[src/rtl/store_data_align_if.sv]
// Store-request and data-memory write port bundle for store_data_align.
// master = EX stage plus memory model side, slave = the alignment unit.
interface store_data_align_if #(
    parameter int ADDR_W = 32
);
    // Handshakes: a store is accepted on a rising clock edge with st_valid & st_ready.
    // A memory beat completes on a rising clock edge with mem_req & mem_ack.
    // mem_req and its payload stay stable until that edge or a timeout.
    logic              st_valid;
    logic              st_ready;
    logic [ADDR_W-1:0] st_addr;
    logic [31:0]       st_data;
    logic [1:0]        st_size;
    logic              mem_req;
    logic [ADDR_W-1:0] mem_addr;
    logic [31:0]       mem_wdata;
    logic [3:0]        mem_wstrb;
    logic              mem_ack;
    logic              st_done;
    logic              st_err;

    modport master (
        output st_valid, st_addr, st_data, st_size, mem_ack,
        input  st_ready, mem_req, mem_addr, mem_wdata, mem_wstrb, st_done, st_err
    );

    modport slave (
        input  st_valid, st_addr, st_data, st_size, mem_ack,
        output st_ready, mem_req, mem_addr, mem_wdata, mem_wstrb, st_done, st_err
    );
endinterface

[src/rtl/store_data_align.sv]
// Aligns store data to byte lanes with write strobes and drives a word-addressed write port.
// Define STORE_SPLIT_EN to split lane-spilling stores into two beats; otherwise they abort.
module store_data_align #(
    parameter int ADDR_W   = 32,
    parameter int WAIT_MAX = 255
) (
    input  logic                clk,
    input  logic                rst_n,
    store_data_align_if.slave   bus,
    output logic [2:0]          dbgState
);
    typedef enum logic [2:0] {
        IDLE  = 3'd0,
        BEAT0 = 3'd1,
        BEAT1 = 3'd2,
        DONE  = 3'd3,
        ERR   = 3'd4
    } state_t;

    localparam logic [7:0] WAIT_LAST = 8'(WAIT_MAX - 1);

    state_t      state;
    logic [7:0]  waitCnt;
    logic [31:0] beat1Data;
    logic [3:0]  beat1Strb;

    logic [1:0]  off;
    logic [3:0]  mask;
    logic [7:0]  laneMask;
    logic [63:0] shifted;
    logic        splitAbort;

    always_comb begin
        off = bus.st_addr[1:0];
        unique case (bus.st_size)
            2'b00:   mask = 4'b0001;
            2'b01:   mask = 4'b0011;
            default: mask = 4'b1111;
        endcase
        laneMask = {4'b0000, mask} << off;
        // Upper word holds the bytes that cross into the next memory word.
        shifted  = {32'd0, bus.st_data} << {off, 3'b000};
`ifdef STORE_SPLIT_EN
        splitAbort = 1'b0;
`else
        splitAbort = |laneMask[7:4];
`endif
    end

    assign bus.st_ready = (state == IDLE);
    assign dbgState     = state;

    always_ff @(posedge clk or negedge rst_n) begin
        if (!rst_n) begin
            state         <= IDLE;
            waitCnt       <= 8'd0;
            beat1Data     <= 32'd0;
            beat1Strb     <= 4'd0;
            bus.mem_req   <= 1'b0;
            bus.mem_addr  <= '0;
            bus.mem_wdata <= 32'd0;
            bus.mem_wstrb <= 4'd0;
            bus.st_done   <= 1'b0;
            bus.st_err    <= 1'b0;
        end else begin
            bus.st_done <= 1'b0;
            bus.st_err  <= 1'b0;
            unique case (state)
                IDLE: begin
                    if (bus.st_valid) begin
                        waitCnt   <= 8'd0;
                        beat1Data <= shifted[63:32];
                        beat1Strb <= laneMask[7:4];
                        if (splitAbort) begin
                            state      <= ERR;
                            bus.st_err <= 1'b1;
                        end else begin
                            state         <= BEAT0;
                            bus.mem_req   <= 1'b1;
                            bus.mem_addr  <= {bus.st_addr[ADDR_W-1:2], 2'b00};
                            bus.mem_wdata <= shifted[31:0];
                            bus.mem_wstrb <= laneMask[3:0];
                        end
                    end
                end
                BEAT0, BEAT1: begin
                    if (bus.mem_ack) begin
                        waitCnt <= 8'd0;
                        // mem_req stays high straight into the second beat.
                        if (state == BEAT0 && |beat1Strb) begin
                            state         <= BEAT1;
                            bus.mem_addr  <= bus.mem_addr + ADDR_W'(4);
                            bus.mem_wdata <= beat1Data;
                            bus.mem_wstrb <= beat1Strb;
                        end else begin
                            state       <= DONE;
                            bus.mem_req <= 1'b0;
                            bus.st_done <= 1'b1;
                        end
                    end else if (waitCnt == WAIT_LAST) begin
                        state       <= ERR;
                        bus.mem_req <= 1'b0;
                        bus.st_err  <= 1'b1;
                    end else begin
                        waitCnt <= waitCnt + 8'd1;
                    end
                end
                DONE:    state <= IDLE;
                ERR:     state <= IDLE;
                default: state <= IDLE;
            endcase
        end
    end
endmodule

[src/flat_wrapper.sv]
// flat-port wrapper written by rule: the top's interface ports become plain ports
module store_data_align_flat 
#(
    parameter int ADDR_W   = 32,
    parameter int WAIT_MAX = 255
)
  (clk, rst_n, dbgState, bus_st_valid, bus_st_addr, bus_st_data, bus_st_size, bus_mem_ack, bus_st_ready, bus_mem_req, bus_mem_addr, bus_mem_wdata, bus_mem_wstrb, bus_st_done, bus_st_err);
  store_data_align_if #(.ADDR_W(ADDR_W)) bus_i ();
  input  logic clk;
  input  logic rst_n;
  output logic [2:0] dbgState;
  input wire logic [$bits(bus_i.st_valid)-1:0] bus_st_valid;
  input wire logic [$bits(bus_i.st_addr)-1:0] bus_st_addr;
  input wire logic [$bits(bus_i.st_data)-1:0] bus_st_data;
  input wire logic [$bits(bus_i.st_size)-1:0] bus_st_size;
  input wire logic [$bits(bus_i.mem_ack)-1:0] bus_mem_ack;
  output wire logic [$bits(bus_i.st_ready)-1:0] bus_st_ready;
  output wire logic [$bits(bus_i.mem_req)-1:0] bus_mem_req;
  output wire logic [$bits(bus_i.mem_addr)-1:0] bus_mem_addr;
  output wire logic [$bits(bus_i.mem_wdata)-1:0] bus_mem_wdata;
  output wire logic [$bits(bus_i.mem_wstrb)-1:0] bus_mem_wstrb;
  output wire logic [$bits(bus_i.st_done)-1:0] bus_st_done;
  output wire logic [$bits(bus_i.st_err)-1:0] bus_st_err;
  assign bus_i.st_valid = bus_st_valid;
  assign bus_i.st_addr = bus_st_addr;
  assign bus_i.st_data = bus_st_data;
  assign bus_i.st_size = bus_st_size;
  assign bus_i.mem_ack = bus_mem_ack;
  assign bus_st_ready = bus_i.st_ready;
  assign bus_mem_req = bus_i.mem_req;
  assign bus_mem_addr = bus_i.mem_addr;
  assign bus_mem_wdata = bus_i.mem_wdata;
  assign bus_mem_wstrb = bus_i.mem_wstrb;
  assign bus_st_done = bus_i.st_done;
  assign bus_st_err = bus_i.st_err;
  store_data_align #(.ADDR_W(ADDR_W), .WAIT_MAX(WAIT_MAX)) u_core (.clk(clk), .rst_n(rst_n), .bus(bus_i), .dbgState(dbgState));
endmodule
[config.mk]
export PLATFORM = asap7
export DESIGN_NAME = store_data_align_flat
export DESIGN_NICKNAME = d
export VERILOG_FILES = /design/src/rtl/store_data_align_if.sv /design/src/rtl/store_data_align.sv /design/src/flat_wrapper.sv
export SDC_FILE = /design/constraint.sdc
export NUM_CORES = 1
export LEC_CHECK = 0
export BUFFER_PORTS_ARGS = -buffer_cell BUFx3_ASAP7_75t_R
export CORE_AREA = 0.8 0.8 14.7 14.9
export CORNER = WC
export CTS_CLUSTER_DIAMETER = 30
export DETAILED_ROUTE_END_ITERATION = 12
export DIE_AREA = 0 0 15.5 15.7
export GPL_ROUTABILITY_DRIVEN = 0
export HOLD_SLACK_MARGIN = 3.0
export PLACE_DENSITY = 0.73
export SETUP_SLACK_MARGIN = 10.0
export SLEW_MARGIN = 30
export SYNTH_ARGS = -nofsm -noshare
export SYNTH_HDL_FRONTEND = slang
export SYNTH_SLANG_ARGS = --single-unit
[constraint.sdc]
# times in ps, capacitances in fF
create_clock -name clk -period 800 [get_ports clk]
set_input_delay 40 -clock clk [delete_from_list [all_inputs] [get_ports clk]]
set_output_delay 40 -clock clk [all_outputs]
set_load 5 [all_outputs]
==> run metrics <==
Avg Vias per Cell 7.29; CP arrival around 660 ps; Slew @ Worst Pin ~210 ps; routed len/inst 2.09 um; Final Hold Viols 0; CP Class flip-flop to flip-flop; CP max FO 52; r2r worst-path depth 6; clk root buf BUFx4; Final period util 0.731; Post-Synthesis Cells 692; final setup violation count 0; VDD IR max roughly 0.0027 V; Initial Util 0.482; io pins 145; DR vias 7977; port bufs about 140; first-pass GRT wire length between 3000 and 4000 um; WL final 2290 um; Setup TNS 0 ps; n_diodes 0; vias in the first global route 7122; DIE WIDTH 15.5 um; sequential share of the synthesized area 0.432; CTS max path bufs 2; Crit. End Element flip-flop; total track usage 0.114; Area Growth Syn to Fin 26.9%; max_cap viols 0; Slew Limit Fails 0; Vert. Die Dim 15.7 um; CTS tree done; depth of the worst hold-timing path 5; DRC 0; CTS buffer count 9; final clock skew approximately 8.3 ps; Yosys reg bits 107; static leakage power 1130 nW; core area 195 um2; Mean Syn Cell Area 0.136 um2; Cell Rows 52; largest net degree at the start of global routing 53; Clock Latency Late Sink around 100 ps; yosys warns 1; Post-DP HPWL 1620 um; mapped cell area 94.0 um2; Remaining Overflow, GRT 0; Die ar. 243 um2; Routed Antenna Nets 0; share of layout cells above drive strength 1 0.368; Inst Count DP 1004; H-tree lvl count 3; CP Data Required Time 875 ps; nets@finish 1055; fmax 1710 MHz; CTS sink count 107; crit start category flip-flop; outcome complete, no violations; Initial DRC Count 324; PwrDens 7140 nW/um2; Finished Layout Cells 1094; 1st-pass router iterations 4; Worst-path clk slew 50 ps; Tot Pwr 0.851 mW; Rel. slew slack 0.347; final worst path period need approximately 600 ps; worst min-delay path category primary input to flip-flop; Synth cell types 34; setup repair after global routing missed its margin no
## cell type report
cell class                      count  area [um2]
Fill cell                        1060        75.6
Multi-Input combinational cell    417        43.8
Sequential cell                   107        40.6
Timing Repair Buffer              234        20.2
Tie cell                          109        4.77
Inverter                          107        4.69
Tap cell                          104        3.03
Clock inverter                      7        1.25
Clock buffer                        9       0.919
## timing repair
action | 4_1_cts | 5_1_grt
endpoints found under the setup margin | 0 | 0
hold endpoints to repair | 101 | 0
resized for setup | 0 | 0
hold buffers | 74 | 0
setup buffers | 0 | 0
## cells by family (layout without fill, tap and decap cells)
family / after synthesis / in the layout / synth area share
XOR/XNOR: 3 / 3 / 0.00512
other: 2 / 109 / 0.000931
buffers and inverters: 166 / 357 / 0.101
AO/OA/AOI/OAI: 251 / 251 / 0.303
AND/OR/NAND/NOR: 163 / 163 / 0.158
flip-flops: 107 / 107 / 0.432
## where the power goes
part	switching (mW)	total [mW]	internal, mW
registers	0.0439	0.247	0.203
logic	0.298	0.534	0.236
clock network	0.0478	0.0696	0.0218
total	0.390	0.851	0.460
## synth_stat cells
cell type	instances	area (um2)
DFFASRHQNx1	107	40.6
INVx1	107	4.68
AO21x1	79	6.91
AND2x2	42	3.67
BUFx2	42	3.06
OR3x1	33	2.89
OA211x2	28	3.27
OA21x2	28	2.86
AO221x1	27	3.94
AND3x1	23	2.01
AOI21x1	23	2.68
NAND2x1	21	1.84
AOI22x1	18	2.62
OAI21x1	17	1.98
OR4x1	16	1.63
AO22x1	15	1.97
NOR2x1	12	1.05
BUFx3	11	0.962
OAI22x1	8	1.17
AO32x1	6	0.700
OR5x1	6	0.700
OR4x2	4	0.467
BUFx6f	3	0.437
OR2x2	3	0.262
XOR2x2	3	0.481
BUFx5	2	0.233
AND4x2	1	0.117
AOI221x1	1	0.204
BUFx4f	1	0.117
OA22x2	1	0.146
OR2x4	1	0.117
OR5x2	1	0.131
TIEHIx1	1	0.0437
TIELOx1	1	0.0437
## worst max-delay path: stages, from the launching register on
cell and delay, ps:
DFFASRHQNx1 142, XOR2x2 77, AND2x2 43, AO221x2 86, BUFx5 101, AO221x1 59, OA21x2 33
## final timing paths
check	endpoint	start	slack, ps
max	u_core.bus.mem_wdata[2]	u_core.dbgState[0]	215
min	u_core.bus.mem_addr[10]	bus_st_addr[10]	9
max reg2reg	u_core.bus.mem_wdata[2]	u_core.dbgState[0]	215
min reg2reg	u_core.bus.mem_addr[31]	u_core.bus.mem_addr[31]	84
max in group asynchronous	u_core.bus.mem_wdata[22]	rst_n	667
min in group asynchronous	u_core.waitCnt[7]	rst_n	25
## per-layer routing
| layer | up-vias | track usage | wire length (um) |
|---|---|---|---|
| M1 | 2896 | - | - |
| M3 | 623 | 0.229 | 1110 |
| M7 | - | 0 | 0 |
| M2 | 4349 | 0.274 | 817 |
| M4 | 109 | 0.0227 | 282 |
| M5 | 0 | 0.0314 | 73 |
| M6 | 0 | 0 | 0 |
## state kept, by name, summed over array words and instances, names as in the netlist
signal and flops:
u_core.bus.st_done 1, u_core.dbgState 3, u_core.bus.mem_wdata 32, u_core.beat1Strb 3, u_core.bus.mem_addr 30, u_core.beat1Data 24
u_core.bus.st_err 1, u_core.waitCnt 8, u_core.bus.mem_req 1, u_core.bus.mem_wstrb 4
## cell usage in the layout, fill, tap and decap left out, drive strengths merged, types with 15 or more instances in the layout
master     netlist  routed
AND2            42      42
AND3            23      23
AO21            79      79
AO22            15      15
AO221           27      27
AOI21           23      23
AOI22           18      18
BUF             59     243
DFFASRHQN      107     107
INV            107     112
NAND2           21      21
OA21            28      28
OA211           28      28
OAI21           17      17
OR3             33      33
OR4             20      20
TIEHI            1     107
## metrics by stage
step | setup WS, ps | hold WS, ps | utilization | cell area (um2)
floorplan | 315 | 11.8 | - | 98.6
finish | 215 | 8.71 | 0.612 | 119
global placement | 238 | 74.5 | 0.567 | 110
detailed placement | 230 | 62.1 | 0.573 | 112
global route | 199 | 5.09 | 0.612 | 119
CTS | 222 | 5.02 | 0.612 | 119
No activity file was read; power rests on OpenSTA's default activity.
